This run uses the IHP SG13G2 PDK with a modified .lib file. The gates' delay, capacitance and power values were changed, so the results differ from those of the original IHP SG13G2. The other PDK files (.lef, .gds, wire RC) are unchanged.

**config.mk**
```make
export PLATFORM = ihp-sg13g2
export DESIGN_NAME = fpu_addsub_rr_scheduler
export DESIGN_NICKNAME = d
export VERILOG_FILES = /design/src/rtl/fpu_addsub_rr_scheduler.sv
export SDC_FILE = /design/constraint.sdc
export NUM_CORES = 1
export LEC_CHECK = 0
export BUFFER_PORTS_ARGS = -buffer_cell sg13g2_buf_2
export CAP_MARGIN = 20
export CORE_MARGIN = 20
export CORE_UTILIZATION = 40
export CTS_BUF_LIST = sg13g2_buf_16
export CTS_CLUSTER_DIAMETER = 30
export DETAILED_ROUTE_END_ITERATION = 10
export LIB_FILES = /design/modified/sg13g2_stdcell_typ_1p20V_25C.lib
export PLACE_DENSITY_LB_ADDON = 0.2
export SLEW_MARGIN = 10
export SYNTH_ARGS = -nofsm -noshare
export SYNTH_HDL_FRONTEND = slang
export SYNTH_SLANG_ARGS = --single-unit
export TNS_END_PERCENT = 1
```
**constraint.sdc**
```tcl
create_clock -name i_clk -period 3.14 [get_ports i_clk]
set_input_delay 0 -clock i_clk [delete_from_list [all_inputs] [get_ports i_clk]]
set_output_delay 0 -clock i_clk [all_outputs]
set_load 0.03 [all_outputs]
```
**src/rtl/fpu_addsub_rr_scheduler.sv**
```systemverilog
`default_nettype none
// ============================================================================
// Module  : fpu_addsub_rr_scheduler
// Brief   : Round-robin issue scheduler sharing one pipelined FPU add/sub unit
//           among NUM_REQ lanes, with per-lane credits and tag-based returns.
// Revision: 1.0 - initial release
// ============================================================================
module fpu_addsub_rr_scheduler #(
  parameter int NUM_REQ   = 4,
  parameter int DATA_W    = 32,
  parameter int TAG_W     = 2,
  parameter int MAX_OUTST = 8,
  parameter int CNT_W     = 4
) (
  input  logic                      i_clk,
  input  logic                      i_rst,
  input  logic [NUM_REQ-1:0]        i_req_valid,
  output logic [NUM_REQ-1:0]        o_req_ready,
  input  logic [NUM_REQ*DATA_W-1:0] i_req_a,
  input  logic [NUM_REQ*DATA_W-1:0] i_req_b,
  input  logic [NUM_REQ-1:0]        i_req_op,
  output logic                      o_fpu_valid,
  input  logic                      i_fpu_ready,
  output logic [DATA_W-1:0]         o_fpu_a,
  output logic [DATA_W-1:0]         o_fpu_b,
  output logic                      o_fpu_op,
  output logic [TAG_W-1:0]          o_fpu_tag,
  input  logic                      i_fpu_res_valid,
  input  logic [DATA_W-1:0]         i_fpu_res_data,
  input  logic [TAG_W-1:0]          i_fpu_res_tag,
  output logic [NUM_REQ-1:0]        o_res_valid,
  output logic [DATA_W-1:0]         o_res_data,
  output logic                      o_busy,
  output logic                      o_err
);

  localparam logic [TAG_W-1:0] c_last_lane = TAG_W'(NUM_REQ - 1);
  localparam logic [CNT_W-1:0] c_max_cred  = CNT_W'(MAX_OUTST);
  localparam logic [CNT_W-1:0] c_one_cred  = CNT_W'(1);

  logic [CNT_W-1:0]   credit_q [NUM_REQ];
  logic [TAG_W-1:0]   rr_ptr_q;
  logic               fpu_valid_q;
  logic [DATA_W-1:0]  fpu_a_q;
  logic [DATA_W-1:0]  fpu_b_q;
  logic               fpu_op_q;
  logic [TAG_W-1:0]   fpu_tag_q;
  logic [NUM_REQ-1:0] res_valid_q;
  logic [DATA_W-1:0]  res_data_q;
  logic               err_q;

  logic [DATA_W-1:0]  w_lane_a [NUM_REQ];
  logic [DATA_W-1:0]  w_lane_b [NUM_REQ];
  logic [NUM_REQ-1:0] w_eligible;
  logic [NUM_REQ-1:0] w_underflow;
  logic [NUM_REQ-1:0] w_cred_nz;
  logic               w_grant_found;
  logic [TAG_W-1:0]   w_grant_idx;
  logic               w_slot_free;
  logic               w_accept;
  logic               w_tag_ok;
  logic               w_err_set;

  assign w_slot_free = !fpu_valid_q || i_fpu_ready;
  assign w_accept    = w_grant_found && w_slot_free && !i_rst;
  assign w_tag_ok    = int'(i_fpu_res_tag) < NUM_REQ;
  assign w_err_set   = i_fpu_res_valid && (!w_tag_ok || (|w_underflow));

  // Scan lanes starting at the round-robin pointer; first eligible wins.
  always_comb begin
    logic [TAG_W-1:0] cand;
    cand          = '0;
    w_grant_found = 1'b0;
    w_grant_idx   = '0;
    for (int i = 0; i < NUM_REQ; i++) begin
      cand = TAG_W'((int'(rr_ptr_q) + i) % NUM_REQ);
      if (!w_grant_found && w_eligible[cand]) begin
        w_grant_found = 1'b1;
        w_grant_idx   = cand;
      end
    end
  end

  assign o_req_ready = w_accept ? (NUM_REQ'(1) << w_grant_idx) : '0;

  generate
    for (genvar k = 0; k < NUM_REQ; k++) begin : g_lane
      logic w_inc;
      logic w_dec;

      assign w_lane_a[k]    = i_req_a[k*DATA_W +: DATA_W];
      assign w_lane_b[k]    = i_req_b[k*DATA_W +: DATA_W];
      assign w_eligible[k]  = i_req_valid[k] && (credit_q[k] < c_max_cred);
      assign w_inc          = w_accept && (w_grant_idx == TAG_W'(k));
      assign w_dec          = i_fpu_res_valid && w_tag_ok && (i_fpu_res_tag == TAG_W'(k));
      // A return with nothing outstanding is a protocol error; the count never wraps.
      assign w_underflow[k] = w_dec && !w_inc && (credit_q[k] == '0);
      assign w_cred_nz[k]   = |credit_q[k];

      always_ff @(posedge i_clk) begin
        if (i_rst) begin
          credit_q[k] <= '0;
        end else if (w_inc && !w_dec) begin
          credit_q[k] <= credit_q[k] + c_one_cred;
        end else if (w_dec && !w_inc && (credit_q[k] != '0)) begin
          credit_q[k] <= credit_q[k] - c_one_cred;
        end
      end
    end
  endgenerate

  always_ff @(posedge i_clk) begin
    if (i_rst) begin
      fpu_valid_q <= 1'b0;
      fpu_a_q     <= '0;
      fpu_b_q     <= '0;
      fpu_op_q    <= 1'b0;
      fpu_tag_q   <= '0;
      rr_ptr_q    <= '0;
    end else if (w_accept) begin
      fpu_valid_q <= 1'b1;
      fpu_a_q     <= w_lane_a[w_grant_idx];
      fpu_b_q     <= w_lane_b[w_grant_idx];
      fpu_op_q    <= i_req_op[w_grant_idx];
      fpu_tag_q   <= w_grant_idx;
      rr_ptr_q    <= (w_grant_idx == c_last_lane) ? '0 : w_grant_idx + TAG_W'(1);
    end else if (w_slot_free) begin
      fpu_valid_q <= 1'b0;
    end
  end

  always_ff @(posedge i_clk) begin
    if (i_rst) begin
      res_valid_q <= '0;
      res_data_q  <= '0;
      err_q       <= 1'b0;
    end else begin
      res_valid_q <= (i_fpu_res_valid && w_tag_ok) ? (NUM_REQ'(1) << i_fpu_res_tag) : '0;
      if (i_fpu_res_valid) begin
        res_data_q <= i_fpu_res_data;
      end
      if (w_err_set) begin
        err_q <= 1'b1;
      end
    end
  end

  assign o_fpu_valid = fpu_valid_q;
  assign o_fpu_a     = fpu_a_q;
  assign o_fpu_b     = fpu_b_q;
  assign o_fpu_op    = fpu_op_q;
  assign o_fpu_tag   = fpu_tag_q;
  assign o_res_valid = res_valid_q;
  assign o_res_data  = res_data_q;
  assign o_busy      = (|w_cred_nz) || fpu_valid_q;
  assign o_err       = err_q;

endmodule
`default_nettype wire

```
**ihp-sg13g2_excerpts/config.mk**
```make
# Excerpt of ihp-sg13g2/config.mk
# The design's config.mk overrides what is set with ?=.
export DONT_USE_CELLS += \
sg13g2_lgcp_1 \
sg13g2_sighold \
sg13g2_slgcp_1 \
sg13g2_dfrbp_2
export MIN_ROUTING_LAYER    ?= Metal2
export MAX_ROUTING_LAYER    ?= Metal5
```
**ihp-sg13g2_excerpts/tech.lef**
```lef
# Excerpt of ihp-sg13g2/lef/sg13g2_tech.lef
LAYER Metal1
  TYPE ROUTING ;
  DIRECTION HORIZONTAL ;
  PITCH 0.42 ;
  WIDTH 0.16 ;
END Metal1
LAYER Metal2
  TYPE ROUTING ;
  DIRECTION VERTICAL ;
  PITCH 0.48 ;
  WIDTH 0.20 ;
END Metal2
LAYER Metal3
  TYPE ROUTING ;
  DIRECTION HORIZONTAL ;
  PITCH 0.42 ;
  WIDTH 0.20 ;
END Metal3
LAYER Metal4
  TYPE ROUTING ;
  DIRECTION VERTICAL ;
  PITCH 0.48 ;
  WIDTH 0.20 ;
END Metal4
LAYER Metal5
  TYPE ROUTING ;
  DIRECTION HORIZONTAL ;
  PITCH 0.42 ;
  WIDTH 0.20 ;
END Metal5
# Excerpt of ihp-sg13g2/lef/sg13g2_stdcell.lef
SITE CoreSite
  CLASS CORE ;
  SIZE 0.48 BY 3.78 ;
END CoreSite
```
**ihp-sg13g2_excerpts/setRC.tcl**
```tcl
# Excerpt of ihp-sg13g2/setRC.tcl
# kohm/um and pF/um, for estimates until the routed wires are extracted.
set_layer_rc -layer Metal2 -resistance 2.53519E-03 -capacitance 1.69121E-04
set_layer_rc -layer Metal3 -resistance 1.54329E-03 -capacitance 1.82832E-04
set_layer_rc -layer Metal4 -resistance 6.31424E-04 -capacitance 1.66454E-04
set_layer_rc -layer Metal5 -resistance 6.84051E-04 -capacitance 8.57431E-05
set_wire_rc -signal -resistance 2.07259E-03 -capacitance 1.73072E-04
set_wire_rc -clock -resistance 2.48603E-03 -capacitance 1.44812E-04
```
**ihp-sg13g2_excerpts/modified/cells.lib**
```liberty
/* Modified .lib (not the original IHP SG13G2 values) */
/* Excerpt of the modified library that the flow read. Cells: for some kinds of gate, the type with
   the most instances after synthesis (run 1). Some cells of the worst setup path after layout (run
   1) are included. Some of that path's arcs have their delay table, with only the index points near
   the path's slews and loads. Of an arc's conditions, only those that set its delay on the path are
   kept. Further tables are examples, with their first few index points only. Other cells,
   attributes and tables are omitted. */
/* /design/modified/sg13g2_stdcell_typ_1p20V_25C.lib (modified) */
library (sg13g2_stdcell_typ_1p20V_25C) {
  delay_model : table_lookup;
  capacitive_load_unit (1,pf);
  leakage_power_unit : "1pW";
  time_unit : "1ns";
  voltage_unit : "1V";
  nom_voltage : 1.2;
  power_lut_template (POWER_7x7ds1) {
    variable_1 : input_transition_time;
    variable_2 : total_output_net_capacitance;
  }
  lu_table_template (TIMING_DELAY_7x7ds1) {
    variable_1 : input_net_transition;
    variable_2 : total_output_net_capacitance;
  }
  power_lut_template (passive_POWER_7x1ds1) {
    variable_1 : input_transition_time;
  }
  cell (sg13g2_a21oi_1) {
    area : 9.072;
    cell_leakage_power : 87.0025;
    pin (Y) {
      direction : "output";
      function : "!((A1*A2)+B1)";
      max_capacitance : 0.3;
    }
    pin (A1) {
      direction : "input";
      capacitance : 0.00304406;
      rise_capacitance : 0.00301578;
      fall_capacitance : 0.00307234;
    }
    pin (A2) {
      direction : "input";
      capacitance : 0.00307998;
      rise_capacitance : 0.00312678;
      fall_capacitance : 0.00303319;
    }
    pin (B1) {
      direction : "input";
      capacitance : 0.00290707;
      rise_capacitance : 0.00297829;
      fall_capacitance : 0.00283587;
    }
  }
  cell (sg13g2_a221oi_1) {
    area : 14.5152;
    pin (Y) {
      direction : "output";
      function : "!((A1*A2)+(B1*B2)+C1)";
      max_capacitance : 0.3;
      timing () {
        related_pin : "B1";
        timing_sense : negative_unate;
        timing_type : combinational;
        when : "(A1 * !A2 * B2 * !C1)";
        cell_fall (TIMING_DELAY_7x7ds1) {
          index_1 ("0.0186, 0.0966, 0.174");
          index_2 ("0.001, 0.0234");
          values ( \
            "0.0502686, 0.154597", \
            "0.0849587, 0.201154", \
            "0.107041, 0.242242" \
          );
        }
      }
    }
    pin (A1) {
      direction : "input";
      capacitance : 0.00299622;
      rise_capacitance : 0.00297066;
      fall_capacitance : 0.00302177;
    }
    pin (A2) {
      direction : "input";
      capacitance : 0.00303249;
      rise_capacitance : 0.00308127;
      fall_capacitance : 0.00298373;
    }
    pin (B1) {
      direction : "input";
      capacitance : 0.00295378;
      rise_capacitance : 0.00294537;
      fall_capacitance : 0.00296218;
    }
    pin (B2) {
      direction : "input";
      capacitance : 0.0030508;
      rise_capacitance : 0.0031161;
      fall_capacitance : 0.0029855;
    }
    pin (C1) {
      direction : "input";
      capacitance : 0.00288446;
      rise_capacitance : 0.0029627;
      fall_capacitance : 0.00280621;
    }
  }
  cell (sg13g2_and2_1) {
    area : 9.072;
    cell_leakage_power : 151.371;
    pin (X) {
      direction : "output";
      function : "(A*B)";
      max_capacitance : 0.3;
      timing () {
        related_pin : "A";
        timing_sense : positive_unate;
        timing_type : combinational;
        cell_rise (TIMING_DELAY_7x7ds1) {
          index_1 ("0.0186, 0.0966");
          index_2 ("0.001, 0.0234");
          values ( \
            "0.051712, 0.105364", \
            "0.07682, 0.131231" \
          );
        }
      }
    }
    pin (A) {
      direction : "input";
      capacitance : 0.00277139;
      rise_capacitance : 0.00277336;
      fall_capacitance : 0.00276941;
    }
    pin (B) {
      direction : "input";
      capacitance : 0.00276437;
      rise_capacitance : 0.00282256;
      fall_capacitance : 0.00270619;
    }
  }
  cell (sg13g2_buf_1) {
    area : 7.2576;
    cell_leakage_power : 82.7377;
    pin (X) {
      direction : "output";
      function : "A";
      max_capacitance : 0.3;
    }
    pin (A) {
      direction : "input";
      capacitance : 0.00208232;
      rise_capacitance : 0.00210931;
      fall_capacitance : 0.00205533;
    }
  }
  cell (sg13g2_buf_2) {
    area : 9.072;
    pin (X) {
      direction : "output";
      function : "A";
      max_capacitance : 0.6;
      timing () {
        related_pin : "A";
        timing_sense : positive_unate;
        timing_type : combinational;
        cell_rise (TIMING_DELAY_7x7ds1) {
          index_1 ("0.174, 0.3294, 0.6408");
          index_2 ("0.001, 0.0468, 0.078");
          values ( \
            "0.116556, 0.188525, 0.231871", \
            "0.151264, 0.22742, 0.27006", \
            "0.198928, 0.284872, 0.327064" \
          );
        }
      }
    }
    pin (A) {
      direction : "input";
      capacitance : 0.00240972;
      rise_capacitance : 0.00244996;
      fall_capacitance : 0.00236948;
    }
  }
  cell (sg13g2_dfrbpq_1) {
    area : 48.9888;
    cell_leakage_power : 633.04;
    pin (Q) {
      direction : "output";
      function : "IQ";
      max_capacitance : 0.3;
      timing () {
        related_pin : "CLK";
        timing_sense : non_unate;
        timing_type : rising_edge;
        cell_fall (TIMING_DELAY_7x7ds1) {
          index_1 ("0.0186, 0.0966");
          index_2 ("0.001, 0.0234");
          values ( \
            "0.206742, 0.280218", \
            "0.257138, 0.330783" \
          );
        }
      }
    }
    pin (CLK) {
      direction : "input";
      capacitance : 0.00246502;
      rise_capacitance : 0.00264272;
      fall_capacitance : 0.00225769;
      internal_power () {
        rise_power (passive_POWER_7x1ds1) {
          index_1 ("0.0186, 0.0966");
          values ( \
            "0.0154655, 0.0149247" \
          );
        }
      }
    }
    pin (D) {
      direction : "input";
      capacitance : 0.00126346;
      rise_capacitance : 0.00125448;
      fall_capacitance : 0.00127245;
    }
    pin (RESET_B) {
      direction : "input";
      capacitance : 0.00452713;
      rise_capacitance : 0.00453597;
      fall_capacitance : 0.00451976;
    }
    ff (IQ,IQN) {
      clear : "RESET_B'";
      clocked_on : "CLK";
      next_state : "D";
    }
  }
  cell (sg13g2_inv_1) {
    area : 5.4432;
    cell_leakage_power : 94.5048;
    pin (Y) {
      direction : "output";
      function : "!(A)";
      max_capacitance : 0.3;
      timing () {
        related_pin : "A";
        timing_sense : negative_unate;
        timing_type : combinational;
        cell_rise (TIMING_DELAY_7x7ds1) {
          index_1 ("0.0186, 0.0966, 0.174");
          index_2 ("0.001, 0.0234");
          values ( \
            "0.0271454, 0.112064", \
            "0.0525801, 0.16814", \
            "0.0652863, 0.21256" \
          );
        }
      }
    }
    pin (A) {
      direction : "input";
      capacitance : 0.00240866;
      rise_capacitance : 0.00245213;
      fall_capacitance : 0.0023652;
    }
  }
  cell (sg13g2_mux4_1) {
    area : 38.1024;
    cell_leakage_power : 385.929;
    pin (X) {
      direction : "output";
      function : "(A0*(!S0*!S1))+(A1*(S0*!S1))+(A2*(!S0*S1))+(A3*(S0*S1))";
      max_capacitance : 0.3;
      timing () {
        related_pin : "S0";
        timing_sense : negative_unate;
        timing_type : combinational;
        when : "(A2 * !A3 * S1)";
        cell_fall (TIMING_DELAY_7x7ds1) {
          index_1 ("0.174, 0.3294, 0.6408");
          index_2 ("0.001, 0.0234");
          values ( \
            "0.340187, 0.445924", \
            "0.388871, 0.494357", \
            "0.461603, 0.567441" \
          );
        }
      }
      internal_power () {
        related_pin : "S1";
        rise_power (POWER_7x7ds1) {
          index_1 ("0.0186, 0.0966, 0.174");
          index_2 ("0.001, 0.0234");
          values ( \
            "0.0124189, 0.0129186", \
            "0.0129089, 0.0135141", \
            "0.013363, 0.0138208" \
          );
        }
      }
    }
    pin (A0) {
      direction : "input";
      capacitance : 0.00269893;
      rise_capacitance : 0.0027411;
      fall_capacitance : 0.00265675;
    }
    pin (A1) {
      direction : "input";
      capacitance : 0.00267695;
      rise_capacitance : 0.00271653;
      fall_capacitance : 0.00263737;
    }
    pin (A2) {
      direction : "input";
      capacitance : 0.00269762;
      rise_capacitance : 0.00273812;
      fall_capacitance : 0.00265712;
    }
    pin (A3) {
      direction : "input";
      capacitance : 0.00275753;
      rise_capacitance : 0.00279689;
      fall_capacitance : 0.00271815;
    }
    pin (S0) {
      direction : "input";
      capacitance : 0.00800132;
      rise_capacitance : 0.00953574;
      fall_capacitance : 0.00646689;
    }
    pin (S1) {
      direction : "input";
      capacitance : 0.00486751;
      rise_capacitance : 0.0049211;
      fall_capacitance : 0.00481392;
    }
  }
  cell (sg13g2_nand2_1) {
    area : 7.2576;
    cell_leakage_power : 95.0574;
    pin (Y) {
      direction : "output";
      function : "!(A*B)";
      max_capacitance : 0.3;
      timing () {
        related_pin : "B";
        timing_sense : negative_unate;
        timing_type : combinational;
        cell_rise (TIMING_DELAY_7x7ds1) {
          index_1 ("0.0186, 0.0966");
          index_2 ("0.001, 0.0234, 0.039");
          values ( \
            "0.0312453, 0.10648, 0.157572", \
            "0.0616392, 0.157498, 0.210055" \
          );
        }
      }
      internal_power () {
        related_pin : "B";
        rise_power (POWER_7x7ds1) {
          index_1 ("0.0186, 0.0966, 0.174");
          index_2 ("0.001, 0.0234");
          values ( \
            "0.00268541, 0.00288852", \
            "0.0024754, 0.00270112", \
            "0.00263556, 0.00261622" \
          );
        }
      }
    }
    pin (A) {
      direction : "input";
      capacitance : 0.00259734;
      rise_capacitance : 0.00263488;
      fall_capacitance : 0.0025598;
    }
    pin (B) {
      direction : "input";
      capacitance : 0.00268031;
      rise_capacitance : 0.00278643;
      fall_capacitance : 0.00257418;
    }
  }
  cell (sg13g2_nor2_1) {
    area : 7.2576;
    cell_leakage_power : 59.7049;
    pin (Y) {
      direction : "output";
      function : "!(A+B)";
      max_capacitance : 0.3;
    }
    pin (A) {
      direction : "input";
      capacitance : 0.00304068;
      rise_capacitance : 0.00301218;
      fall_capacitance : 0.00306918;
    }
    pin (B) {
      direction : "input";
      capacitance : 0.00291906;
      rise_capacitance : 0.00299277;
      fall_capacitance : 0.00284534;
    }
  }
  cell (sg13g2_nor2b_2) {
    area : 12.7008;
    pin (Y) {
      direction : "output";
      function : "!(A+!B_N)";
      max_capacitance : 0.6;
      timing () {
        related_pin : "A";
        timing_sense : negative_unate;
        timing_type : combinational;
        cell_rise (TIMING_DELAY_7x7ds1) {
          index_1 ("0.0186, 0.0966, 0.174");
          index_2 ("0.001, 0.0468");
          values ( \
            "0.0310291, 0.168587", \
            "0.0518184, 0.204265", \
            "0.0623202, 0.23818" \
          );
        }
      }
    }
    pin (A) {
      direction : "input";
      capacitance : 0.00567165;
      rise_capacitance : 0.00582798;
      fall_capacitance : 0.00551533;
    }
    pin (B_N) {
      direction : "input";
      capacitance : 0.00268047;
      rise_capacitance : 0.00272502;
      fall_capacitance : 0.00263592;
    }
  }
  cell (sg13g2_o21ai_1) {
    area : 9.072;
    cell_leakage_power : 158.3;
    pin (Y) {
      direction : "output";
      function : "!((A1+A2)*B1)";
      max_capacitance : 0.3;
      timing () {
        related_pin : "B1";
        timing_sense : negative_unate;
        timing_type : combinational;
        when : "(!A1 * A2)";
        cell_fall (TIMING_DELAY_7x7ds1) {
          index_1 ("0.0186, 0.0966");
          index_2 ("0.001, 0.0234");
          values ( \
            "0.0265633, 0.109116", \
            "0.0446473, 0.143467" \
          );
        }
      }
    }
    pin (A1) {
      direction : "input";
      capacitance : 0.00357384;
      rise_capacitance : 0.00367203;
      fall_capacitance : 0.00347566;
    }
    pin (A2) {
      direction : "input";
      capacitance : 0.00354104;
      rise_capacitance : 0.00373919;
      fall_capacitance : 0.00334288;
    }
    pin (B1) {
      direction : "input";
      capacitance : 0.00340221;
      rise_capacitance : 0.0034976;
      fall_capacitance : 0.00330682;
    }
  }
  cell (sg13g2_or2_1) {
    area : 9.072;
    cell_leakage_power : 96.5118;
    pin (X) {
      direction : "output";
      function : "(A+B)";
      max_capacitance : 0.3;
      timing () {
        related_pin : "A";
        timing_sense : positive_unate;
        timing_type : combinational;
        cell_rise (TIMING_DELAY_7x7ds1) {
          index_1 ("0.0186, 0.0966, 0.174");
          index_2 ("0.001, 0.0234, 0.039");
          values ( \
            "0.069331, 0.150479, 0.203902", \
            "0.115042, 0.196834, 0.250322", \
            "0.144521, 0.227383, 0.28082" \
          );
        }
      }
    }
    pin (A) {
      direction : "input";
      capacitance : 0.00209844;
      rise_capacitance : 0.00209041;
      fall_capacitance : 0.00210646;
    }
    pin (B) {
      direction : "input";
      capacitance : 0.00195255;
      rise_capacitance : 0.00199662;
      fall_capacitance : 0.00190848;
    }
  }
  cell (sg13g2_tiehi) {
    area : 7.2576;
    cell_leakage_power : 72.5826;
    pin (L_HI) {
      direction : "output";
      function : "1";
    }
  }
  cell (sg13g2_xor2_1) {
    area : 14.5152;
    cell_leakage_power : 249.503;
    pin (X) {
      direction : "output";
      function : "(A^B)";
      max_capacitance : 0.3;
      timing () {
        related_pin : "A";
        timing_sense : non_unate;
        timing_type : combinational;
        cell_rise (TIMING_DELAY_7x7ds1) {
          index_1 ("0.0186, 0.0966, 0.174");
          index_2 ("0.001, 0.0234");
          values ( \
            "0.0446319, 0.144907", \
            "0.0663781, 0.170063", \
            "0.079686, 0.191239" \
          );
        }
      }
    }
    pin (A) {
      direction : "input";
      capacitance : 0.00551546;
      rise_capacitance : 0.0055811;
      fall_capacitance : 0.0054498;
    }
    pin (B) {
      direction : "input";
      capacitance : 0.00493019;
      rise_capacitance : 0.0050081;
      fall_capacitance : 0.00485227;
    }
  }
}
```
# results with the modified .lib
Cells and area after synthesis (run 1), for the excerpt's cell types
{"lib_cell": "nand2_1", "n": 179, "area_um2": 1299.1}
{"lib_cell": "dfrbpq_1", "n": 123, "area_um2": 6025.6}
{"lib_cell": "o21ai_1", "n": 75, "area_um2": 680.4}
{"lib_cell": "mux4_1", "n": 65, "area_um2": 2476.7}
{"lib_cell": "buf_1", "n": 48, "area_um2": 348.4}
{"lib_cell": "a21oi_1", "n": 45, "area_um2": 408.2}
{"lib_cell": "nor2_1", "n": 17, "area_um2": 123.4}
{"lib_cell": "buf_2", "n": 13, "area_um2": 117.9}
{"lib_cell": "or2_1", "n": 9, "area_um2": 81.6}
{"lib_cell": "inv_1", "n": 9, "area_um2": 49.0}
{"lib_cell": "and2_1", "n": 4, "area_um2": 36.3}
{"lib_cell": "a221oi_1", "n": 3, "area_um2": 43.5}
{"lib_cell": "nor2b_2", "n": 3, "area_um2": 38.1}
{"lib_cell": "xor2_1", "n": 2, "area_um2": 29.0}
{"lib_cell": "tiehi", "n": 1, "area_um2": 7.3}
{"lib_cell": "other types (22)", "n": 130, "area_um2": 1482.2}
{"lib_cell": "total", "n": 726, "area_um2": 13246.7}

Cell delays on the worst setup path of the routed design (run 1)
Loads are pin plus wire capacitance. Wire resistance can move a delay away from a plain table lookup.
{"block": "layout_launch", "path_kind": "reg2reg", "launch_clock_arrival_ns": 0.2699}
{"lib_cell": "dfrbpq_1", "pins": "CLK->Q", "edge_in_out": "rise->fall", "wire_delay_in_ns": 0.0000, "in_slew_ns": 0.0185, "fanout": 4, "output_load_pF": 0.0197, "cell_delay_ns": 0.2678, "t_out_ns": 0.5377}
{"lib_cell": "nor2b_2", "pins": "A->Y", "edge_in_out": "fall->rise", "wire_delay_in_ns": 0.0000, "in_slew_ns": 0.0912, "fanout": 5, "output_load_pF": 0.0238, "cell_delay_ns": 0.1256, "t_out_ns": 0.6633}
{"lib_cell": "a221oi_1", "pins": "B1->Y", "edge_in_out": "rise->fall", "wire_delay_in_ns": 0.0004, "in_slew_ns": 0.1216, "fanout": 1, "output_load_pF": 0.0050, "cell_delay_ns": 0.1141, "t_out_ns": 0.7778}
{"lib_cell": "o21ai_1", "pins": "A1->Y", "edge_in_out": "fall->rise", "wire_delay_in_ns": 0.0000, "in_slew_ns": 0.1015, "fanout": 5, "output_load_pF": 0.0243, "cell_delay_ns": 0.2297, "t_out_ns": 1.0075}
{"lib_cell": "buf_2", "pins": "A->X", "edge_in_out": "rise->rise", "wire_delay_in_ns": 0.0001, "in_slew_ns": 0.2305, "fanout": 8, "output_load_pF": 0.0731, "cell_delay_ns": 0.2372, "t_out_ns": 1.2448}
{"lib_cell": "buf_1", "pins": "A->X", "edge_in_out": "rise->rise", "wire_delay_in_ns": 0.0041, "in_slew_ns": 0.1539, "fanout": 7, "output_load_pF": 0.0622, "cell_delay_ns": 0.2700, "t_out_ns": 1.5189}
{"lib_cell": "buf_1", "pins": "A->X", "edge_in_out": "rise->rise", "wire_delay_in_ns": 0.0004, "in_slew_ns": 0.2546, "fanout": 8, "output_load_pF": 0.0890, "cell_delay_ns": 0.3646, "t_out_ns": 1.8838}
{"lib_cell": "mux4_1", "pins": "S0->X", "edge_in_out": "rise->fall", "wire_delay_in_ns": 0.0026, "in_slew_ns": 0.3617, "fanout": 1, "output_load_pF": 0.0079, "cell_delay_ns": 0.4289, "t_out_ns": 2.3153}
{"lib_cell": "nand2_1", "pins": "B->Y", "edge_in_out": "fall->rise", "wire_delay_in_ns": 0.0001, "in_slew_ns": 0.0757, "fanout": 1, "output_load_pF": 0.0042, "cell_delay_ns": 0.0663, "t_out_ns": 2.3817}
{"lib_cell": "o21ai_1", "pins": "B1->Y", "edge_in_out": "rise->fall", "wire_delay_in_ns": 0.0000, "in_slew_ns": 0.0527, "fanout": 1, "output_load_pF": 0.0023, "cell_delay_ns": 0.0398, "t_out_ns": 2.4215}
{"block": "layout_path_end", "t_arrival_ns": 2.4215, "t_required_ns": 3.2488, "slack_ns": 0.8273}

# results with the modified .lib
==> results.toml, run 1 <==
[logic_synthesis]
yosysSeqAreaShare_pct = 45.5
synth_top_area_share_pct = 45.5
syn-cell-area_mm2 = 0.0132
ys_types = 37
ys_top_cells_by_count = "nand2_1, dfrbpq_1, o21ai_1"
synth-main-ff-cell = "dfrbpq_1"
ys_warn_count = 1
synth.area.top_cells = "dfrbpq_1, mux4_1, nand2_1"
yosys.area.top_type = "dfrbpq_1"
syn_inst = 726
synth.most_common_cell = "nand2_1"
syn_avg_cell_area_um2 = 18.2
synth_seq_cells = 123

[routing]
first_pass_iters = 4
routed_wl_um = 41300
wire_per_inst_um = 30.5
drc = 0
vias_per_cell = 5.49
vias = 7428
final_antenna_net_count = 0
drtIter0Drc = 307

[status]
status = "finished with violations"
violations = "fanout limit"

[final_layout]
area_growth_pct = 55.4
multi_input_area_mm2 = 0.00652
nets = 1652
n_antenna_cell = 0
fillers = 1578
fin_util_pct = 63.9
final_area_mm2 = 0.0206
drive_gt1_share_pct = 35.3
seq_area_mm2 = 0.00603

[critical_path]
path_class = "flop to flop"
worstRegToRegCells = 9
r2r_setup_slack_ns = 0.83
cp_num_buf_inv = 3
worstPathCellList = "nor2b_2 -> a221oi_1 -> o21ai_1 -> buf_2 -> buf_1 -> buf_1 -> mux4_1 -> nand2_1 -> o21ai_1"
worstSetupStartpointType = "flop"
r2r-start = "credit_q[1][3]"
crit_slowest_cell = "mux4_1"
crit_path_max_incr_delay_ns = 0.43
crit_arrival_ns = 2.42
critPathTopFamily = "buffers and inverters"
cp.required_ns = 3.25
cp_max_fo = 8
timing.rr.end = "o_fpu_b[10]"
cp-end-kind = "flop"

[clocking]
cts_root_buf = "buf_16"
htree_levels = 5
ctsResizeCount = 0
cts_setup_buffers = 0
insertion_delay_ns = 0.27
cts_inserted_buffers = 49
clk_pin_slew_ns = 0.02
clock_sinks = 123
cts_tree = "built"
cts_buffer_depth = 3

[grt]
grt_overflow = 0
first_global_vias = 7759
antenna_found_initial = 0
grt_pass1_wl_um = 58700
grtUsageTotal_pct = 10.8
grt_max_degree = 17

[min_path]
holdPathStages = 3
hp-start = "i_fpu_ready"
hp-class = "primary input to flop"
min_to = "o_fpu_valid"

[place]
place_worst_setup_slack_ns = 0.806
hpwlAfterDp_um = 32700
portBuffers = 411
placed_area_mm2 = 0.0178
place.gp.congestion = 0.637

[die]
die_width_um = 222
rows = 47
fp.dieH_um = 222
top_level_ports = 412
nWellTaps = 0
dieArea_mm2 = 0.0493
coreArea_mm2 = 0.0322
start_util_pct = 41.1

[timing]
drv_fanout = 1
setup_ws_ns = 0.827
fin_crit_ns = 2.31
slew_headroom_pct = 79.7
tightest_slew_ns = 0.510
clock.fmax_mhz = 432
slew_viol_final = 0
fin_skew_ns = 0.00437
finalSetupTns_ns = 0
period_share_pct = 73.7
final_hold_viol_count = 0
finalSetupViolations = 0
rsz0062_at_grt = "no"

[run]
cap_violations = 0

[pwr]
power_density_mw_per_mm2 = 405
power_mw = 8.34
p_leak_nw = 1030
vdd_drop_max_v = 0.00689
==> what timing repair did <==
| item | 4_1_cts | 5_1_grt |
|---|---|---|
| hold endpoints to repair | 33 | 1 |
| hold buffers | 34 | 1 |
| setup endpoints to repair | 0 | 0 |
==> report_power, final <==
group	switching, mW	internal (mW)
combinational	0.535	0.793
clock	0.694	2.99
sequential	0.0583	3.27
==> state kept, by name (all words and copies together) (netlist names) <==
signal / cells
o_fpu_a: 32
o_fpu_b: 32
o_res_data: 32
credit_q: 16
o_res_valid: 4
o_fpu_tag: 2
rr_ptr_q: 2
o_err: 1
o_fpu_op: 1
o_fpu_valid: 1
==> worst register-to-register path, stage delays in order, from the launching register on <==
cell,delay (ns)
dfrbpq_1,0.27
nor2b_2,0.13
a221oi_1,0.11
o21ai_1,0.23
buf_2,0.24
buf_1,0.27
buf_1,0.36
mux4_1,0.43
nand2_1,0.07
o21ai_1,0.04
==> layout make-up <==
class | count | share of cell area [%]
timing repair buffer | 521 | 23.5
clock buffer | 49 | 10.8
multi-input combinational | 522 | 31.6
sequential | 123 | 29.3
tie | 123 | 4.34
inverter | 10 | 0.273
clock inverter | 5 | 0.132
==> placed cells by master (no fill, tap or decap), types with 7 or more instances in the layout <==
master	count
a21oi_1	45
buf_1	74
buf_16	49
buf_2	412
dfrbpq_1	123
dlygate4sd3_1	35
inv_1	14
mux2_1	9
mux4_1	65
nand2_1	179
nand2b_1	43
nand3_1	14
nor2_1	17
nor2b_1	9
nor3_1	7
o21ai_1	75
or2_1	9
tiehi	123
==> worst max-delay path by stage <==
stage / startpoint / slack [ns] / depth (start not counted) / to
2_1_floorplan: o_fpu_valid / 1.48 / 9 / credit_q[0][5]
3_3_place_gp: credit_q[1][7] / 0.88 / 9 / o_fpu_b[9]
3_5_place_dp: credit_q[1][3] / 0.81 / 9 / o_fpu_b[10]
4_1_cts: credit_q[1][3] / 0.80 / 8 / credit_q[1][6]
5_1_grt: credit_q[1][3] / 0.57 / 8 / credit_q[1][6]
6_report: credit_q[1][3] / 0.83 / 9 / o_fpu_b[10]
==> metrics by stage <==
step,hold slack [ns],cells
after floorplan,0.130,848
after global placement,0.201,1264
after detailed placement,0.202,1264
after CTS,0.00641,1352
after global routing,0.0178,1353
final,0.0213,1353
==> logic make-up (layout without fill, tap and decap cells) <==
| group | Yosys count | after routing | synth area share (%) |
|---|---|---|---|
| DFF | 123 | 123 | 45.5 |
| xor gates and xnor gates | 2 | 2 | 0.219 |
| buffers and inverters | 80 | 585 | 5.27 |
| other | 1 | 123 | 0.0548 |
| and+or+nand+nor | 311 | 311 | 19.4 |
| AOI/OAI and AO/OA | 135 | 135 | 9.67 |
| muxes | 74 | 74 | 19.9 |
==> routing by layer <==
layer	track usage, %	routed length [µm]
Metal4	0.189	1260
Metal3	17.6	18900
Metal2	26.4	21100
Metal5	0	26
Note: power is estimated with default switching activity, not from simulation.
==> run 2: changes to the inputs <==
==> constraint.sdc (replaced) <==
create_clock -name i_clk -period 2.2 [get_ports i_clk]
set_input_delay 0 -clock i_clk [delete_from_list [all_inputs] [get_ports i_clk]]
set_output_delay 0 -clock i_clk [all_outputs]
set_load 0.03 [all_outputs]
# results with the modified .lib
==> run 2 against run 1 <==
Compared with the run above:
- the run still ends with fanout limit unresolved
- global-route usage rose by 0.065 points
- cell count rose by 0.81%
- sequential share of layout area fell by 0.24 points
- setup slack got worse by 0.59 ns
- fmax rose by 18%
- hold slack improved by 0.10 ns
- sequential cell count did not move
- critical path type unchanged
==> results.toml, run 2 (same netlist as run 1, synthesis figures left out) <==
[status]
status = "finished with violations"
violations = "fanout limit"

[place]
hpwlAfterDp_um = 33600
portBuffers = 411
place.gp.congestion = 0.645
place_worst_setup_slack_ns = 0.267
dp_cells = 1271
placed_area_mm2 = 0.0179

[pwr]
p_leak_nw = 1010
power_frac_comb_pct = 16.1
vdd_drop_max_v = 0.0135
power_mw = 11.9
switching_power_mw = 1.84
pwr-share-seq_pct = 39.8
clkPwrFrac_pct = 44.1
swShare_pct = 15.5
p_int_mw = 10.1
power_density_mw_per_mm2 = 574

[final_layout]
drive_gt1_share_pct = 35.9
fin_util_pct = 64.4
nets = 1663
mostFrequentLayoutCells = "buf_2, nand2_1, dfrbpq_1, tiehi, o21ai_1"
final_cells = 1364
final_area_mm2 = 0.0208
n_antenna_cell = 0
layout_commonest_cell = "buf_2"
area_growth_pct = 56.7

[die]
fp.dieH_um = 222
rows = 47
coreArea_mm2 = 0.0322
nWellTaps = 0
die_width_um = 222
top_level_ports = 412
start_util_pct = 41.1
dieArea_mm2 = 0.0493

[routing]
final_antenna_net_count = 0
drtIter0Drc = 374
routed_wl_um = 41500
top_layer = "Metal4"
dr_wl_metal4_um = 931
route.metal3.wl_um = 19600
wl_metal2_um = 21000
first_pass_iters = 4
wire_per_inst_um = 30.4
drc = 0
vias_per_cell = 5.44
vias = 7416

[clocking]
htree_levels = 5
insertion_delay_ns = 0.29
clk_pin_slew_ns = 0.02
cts_root_buf = "buf_16"
cts_tree = "built"
clock_sinks = 123
cts_inserted_buffers = 49
cts_buffer_depth = 3

[timing]
finalSetupViolations = 0
slew_headroom_pct = 84.5
clock.fmax_mhz = 509
slew_viol_final = 0
setup_ws_ns = 0.234
finalSetupTns_ns = 0
drv_fanout = 1
fin_hold_ws_ns = 0.124
fin_skew_ns = 0.0297
fin_crit_ns = 1.97
rsz0062_at_grt = "no"
final_hold_viol_count = 0
period_share_pct = 89.4
tightest_slew_ns = 0.388

[grt]
antenna_found_initial = 0
first_global_vias = 7726
grt_pass1_wl_um = 58900
grt_max_degree = 17
grt_overflow = 0
grtUsageTotal_pct = 10.9

[critical_path]
cp.required_ns = 2.32
crit_arrival_ns = 2.08
cp-end-kind = "flop"
path_class = "flop to flop"
cp_max_fo = 8
worstSetupStartpointType = "flop"

[run]
cap_violations = 0

[min_path]
hp-class = "primary input to flop"
==> run 2: what timing repair did <==
action                                 4_1_cts  5_1_grt
gates resized for setup                      0        0
setup buffers                                0        0
hold buffers                                35        4
endpoints found under the hold margin       34        3
==> run 2: final cells by class <==
type / count / area [µm²]
tie: 123 / 893
sequential: 123 / 6030
multi-input combinational: 522 / 6520
fill: 1586 / 11500
clock inverter: 5 / 27.2
clock buffer: 49 / 2220
timing repair buffer: 532 / 5020
inverter: 10 / 56.2
==> run 2: worst max-delay path: stages (launching register included) <==
cell and delay [ns]:
dfrbpq_1 0.29, nand2b_1 0.14, a221oi_1 0.10, o21ai_1 0.17, buf_8 0.14, buf_2 0.13, buf_1 0.28, mux4_1 0.41
nand2_1 0.08, o21ai_1 0.05
==> run 2: final timing paths <==
kind                  startpoint  slack [ns]           to  cells past startpoint
setup / recovery  credit_q[1][7]        0.23  o_fpu_b[16]                      9
hold reg to reg      o_fpu_a[28]        0.36  o_fpu_a[28]                      2
setup reg to reg  credit_q[1][7]        0.23  o_fpu_b[16]                      9
hold / removal       i_req_a[43]        0.12  o_fpu_a[11]                      4
==> run 2: per-layer routing <==
| layer | vias up | GRT usage, % |
|---|---|---|
| Metal1 | 3858 | - |
| Metal5 | - | 0 |
| Metal4 | 0 | 0.00900 |
| Metal2 | 3398 | 25.9 |
| Metal3 | 160 | 18.4 |
==> run 2: power by group through the flow <==
stage / registers [mW] / logic (mW) / clock network (mW)
after floorplan: 4.94 / 1.07 / 0
after global placement: 4.77 / 1.84 / 0
after detailed placement: 4.78 / 1.85 / 0
after CTS: 4.75 / 1.91 / 5.28
after global routing: 4.77 / 2.02 / 5.40
final: 4.75 / 1.92 / 5.25
==> run 3: changes to the inputs <==
--- a/config.mk
+++ b/config.mk
@@ -7,7 +7,6 @@
 export LEC_CHECK = 0
 export BUFFER_PORTS_ARGS = -buffer_cell sg13g2_buf_2
 export CAP_MARGIN = 20
-export CORE_MARGIN = 20
 export CORE_UTILIZATION = 40
 export CTS_BUF_LIST = sg13g2_buf_16
 export CTS_CLUSTER_DIAMETER = 30
# results with the modified .lib
==> run 3 against run 2 <==
Compared with the run above:
- the run still ends with fanout limit unresolved
- fmax grew 0.38%
- first-iteration DRC count shrank 9.1%
- setup slack gained 0.0075 ns
- core utilization is essentially flat
- final area is essentially flat
- clock skew shrank 0.023 ns
- register-to-register slack is essentially flat
==> results.toml, run 3 (same netlist as run 1, synthesis figures left out) <==
[status]
status = "finished with violations"
violations = "fanout limit"

[grt]
antenna_found_initial = 0
first_global_vias = 7931
grt_max_degree = 17
grt_overflow = 0
grt_pass1_wl_um = 57200
grtUsageTotal_pct = 10.7

[min_path]
min_to = "o_res_data[30]"
hp-start = "i_fpu_res_valid"
holdPathStages = 3
hp-class = "primary input to flop"

[timing]
setup_ws_ns = 0.241
finalSetupTns_ns = 0
final_hold_viol_count = 0
period_share_pct = 89.0
finalSetupViolations = 0
slew_viol_final = 0
fin_crit_ns = 1.96
rsz0062_at_grt = "no"
clock.fmax_mhz = 511
drv_fanout = 1
slew_headroom_pct = 84.1
fin_skew_ns = 0.00654
tightest_slew_ns = 0.399

[routing]
drc = 0
vias_per_cell = 5.39
wire_per_inst_um = 28.3
final_antenna_net_count = 0
drtIter0Drc = 340
routed_wl_um = 38600
first_pass_iters = 4
vias = 7348

[critical_path]
cp.required_ns = 2.31
r2r_setup_slack_ns = 0.24
path_class = "flop to flop"
worstRegToRegCells = 9
cp_max_fo = 8
timing.rr.end = "o_fpu_a[29]"
worstSetupStartpointType = "flop"
crit_arrival_ns = 2.07
cp-end-kind = "flop"
r2r-start = "credit_q[1][3]"

[clocking]
hold_buffers = 37
cts_buffer_depth = 3
insertion_delay_ns = 0.27
clock_sinks = 123
cts_tree = "built"
clk_pin_slew_ns = 0.02
cts_inserted_buffers = 49
htree_levels = 5
ctsResizeCount = 0
cts_setup_buffers = 0
cts_root_buf = "buf_16"

[final_layout]
layout_commonest_cell = "buf_2"
n_antenna_cell = 0
mostFrequentLayoutCells = "buf_2, nand2_1, dfrbpq_1, tiehi, o21ai_1"
nets = 1662
area_growth_pct = 56.6
drive_gt1_share_pct = 35.9
fin_util_pct = 64.4

[place]
portBuffers = 411
hpwlAfterDp_um = 31200
place_worst_setup_slack_ns = 0.210
place.gp.congestion = 0.622

[pwr]
swShare_pct = 15.2
power_mw = 11.9
vdd_drop_max_v = 0.00982
power_density_mw_per_mm2 = 573
switching_power_mw = 1.81
pwr-share-seq_pct = 39.9
power_frac_comb_pct = 16.1
clkPwrFrac_pct = 44.0
p_int_mw = 10.1
p_leak_nw = 1020

[die]
die_width_um = 217
fp.dieH_um = 217
top_level_ports = 412
dieArea_mm2 = 0.0471
rows = 47
coreArea_mm2 = 0.0322
nWellTaps = 0
start_util_pct = 41.1

[run]
cap_violations = 0
## run 3: metrics by stage
| step | std cells | hold WS [ns] | instance area, µm² |
|---|---|---|---|
| detailed placement | 1272 | 0.212 | 17900 |
| CTS | 1363 | 0.0291 | 20700 |
| finish | 1363 | 0.0472 | 20700 |
| floorplan | 848 | 0.130 | 14100 |
| global route | 1363 | 0.0512 | 20700 |
| global placement | 1272 | 0.204 | 17900 |
## run 3: worst max path at each step
stage              startpoint             end  slack [ns]  cells after the start
2_1_floorplan     o_fpu_valid  credit_q[0][5]        0.54                      9
3_3_place_gp   credit_q[1][3]     o_fpu_a[29]        0.24                      9
3_5_place_dp   credit_q[1][3]     o_fpu_a[29]        0.21                      9
4_1_cts        credit_q[1][3]     o_fpu_a[29]        0.20                      9
5_1_grt        credit_q[1][3]     o_fpu_a[27]        0.06                      9
6_report       credit_q[1][3]     o_fpu_a[29]        0.24                      9
## run 3: metal layers
layer | up-vias | wire, µm | GRT usage [%]
Metal1 | 3858 | - | -
Metal2 | 3374 | 19500 | 24.9
Metal3 | 116 | 18300 | 18.2
Metal4 | 0 | 765 | 0.400
Metal5 | - | 0 | 0
## run 3: layout make-up
cell class	count	area (µm²)
Fill cell	1555	11500
Multi-Input combinational cell	522	6520
Sequential cell	123	6030
Timing Repair Buffer	531	5010
Clock buffer	49	2220
Tie cell	123	893
Inverter	10	56.2
Clock inverter	5	27.2
## run 3: power by group through the flow
| stage | Sequential [mW] | Combinational [mW] | Clock, mW |
|---|---|---|---|
| after floorplan | 4.94 | 1.07 | 0 |
| after detailed placement | 4.77 | 1.85 | 0 |
| final | 4.75 | 1.91 | 5.23 |
| after global placement | 4.77 | 1.85 | 0 |
| after global routing | 4.77 | 2.02 | 5.39 |
| after CTS | 4.75 | 1.91 | 5.26 |
## run 3: critical path: stages (launching register included)
cell and delay, ns:
dfrbpq_1 0.27, nor2b_2 0.13, nand3_1 0.15, a22oi_1 0.30, buf_2 0.17, buf_2 0.15, buf_1 0.24, mux4_1 0.27
nand2_1 0.07, o21ai_1 0.04
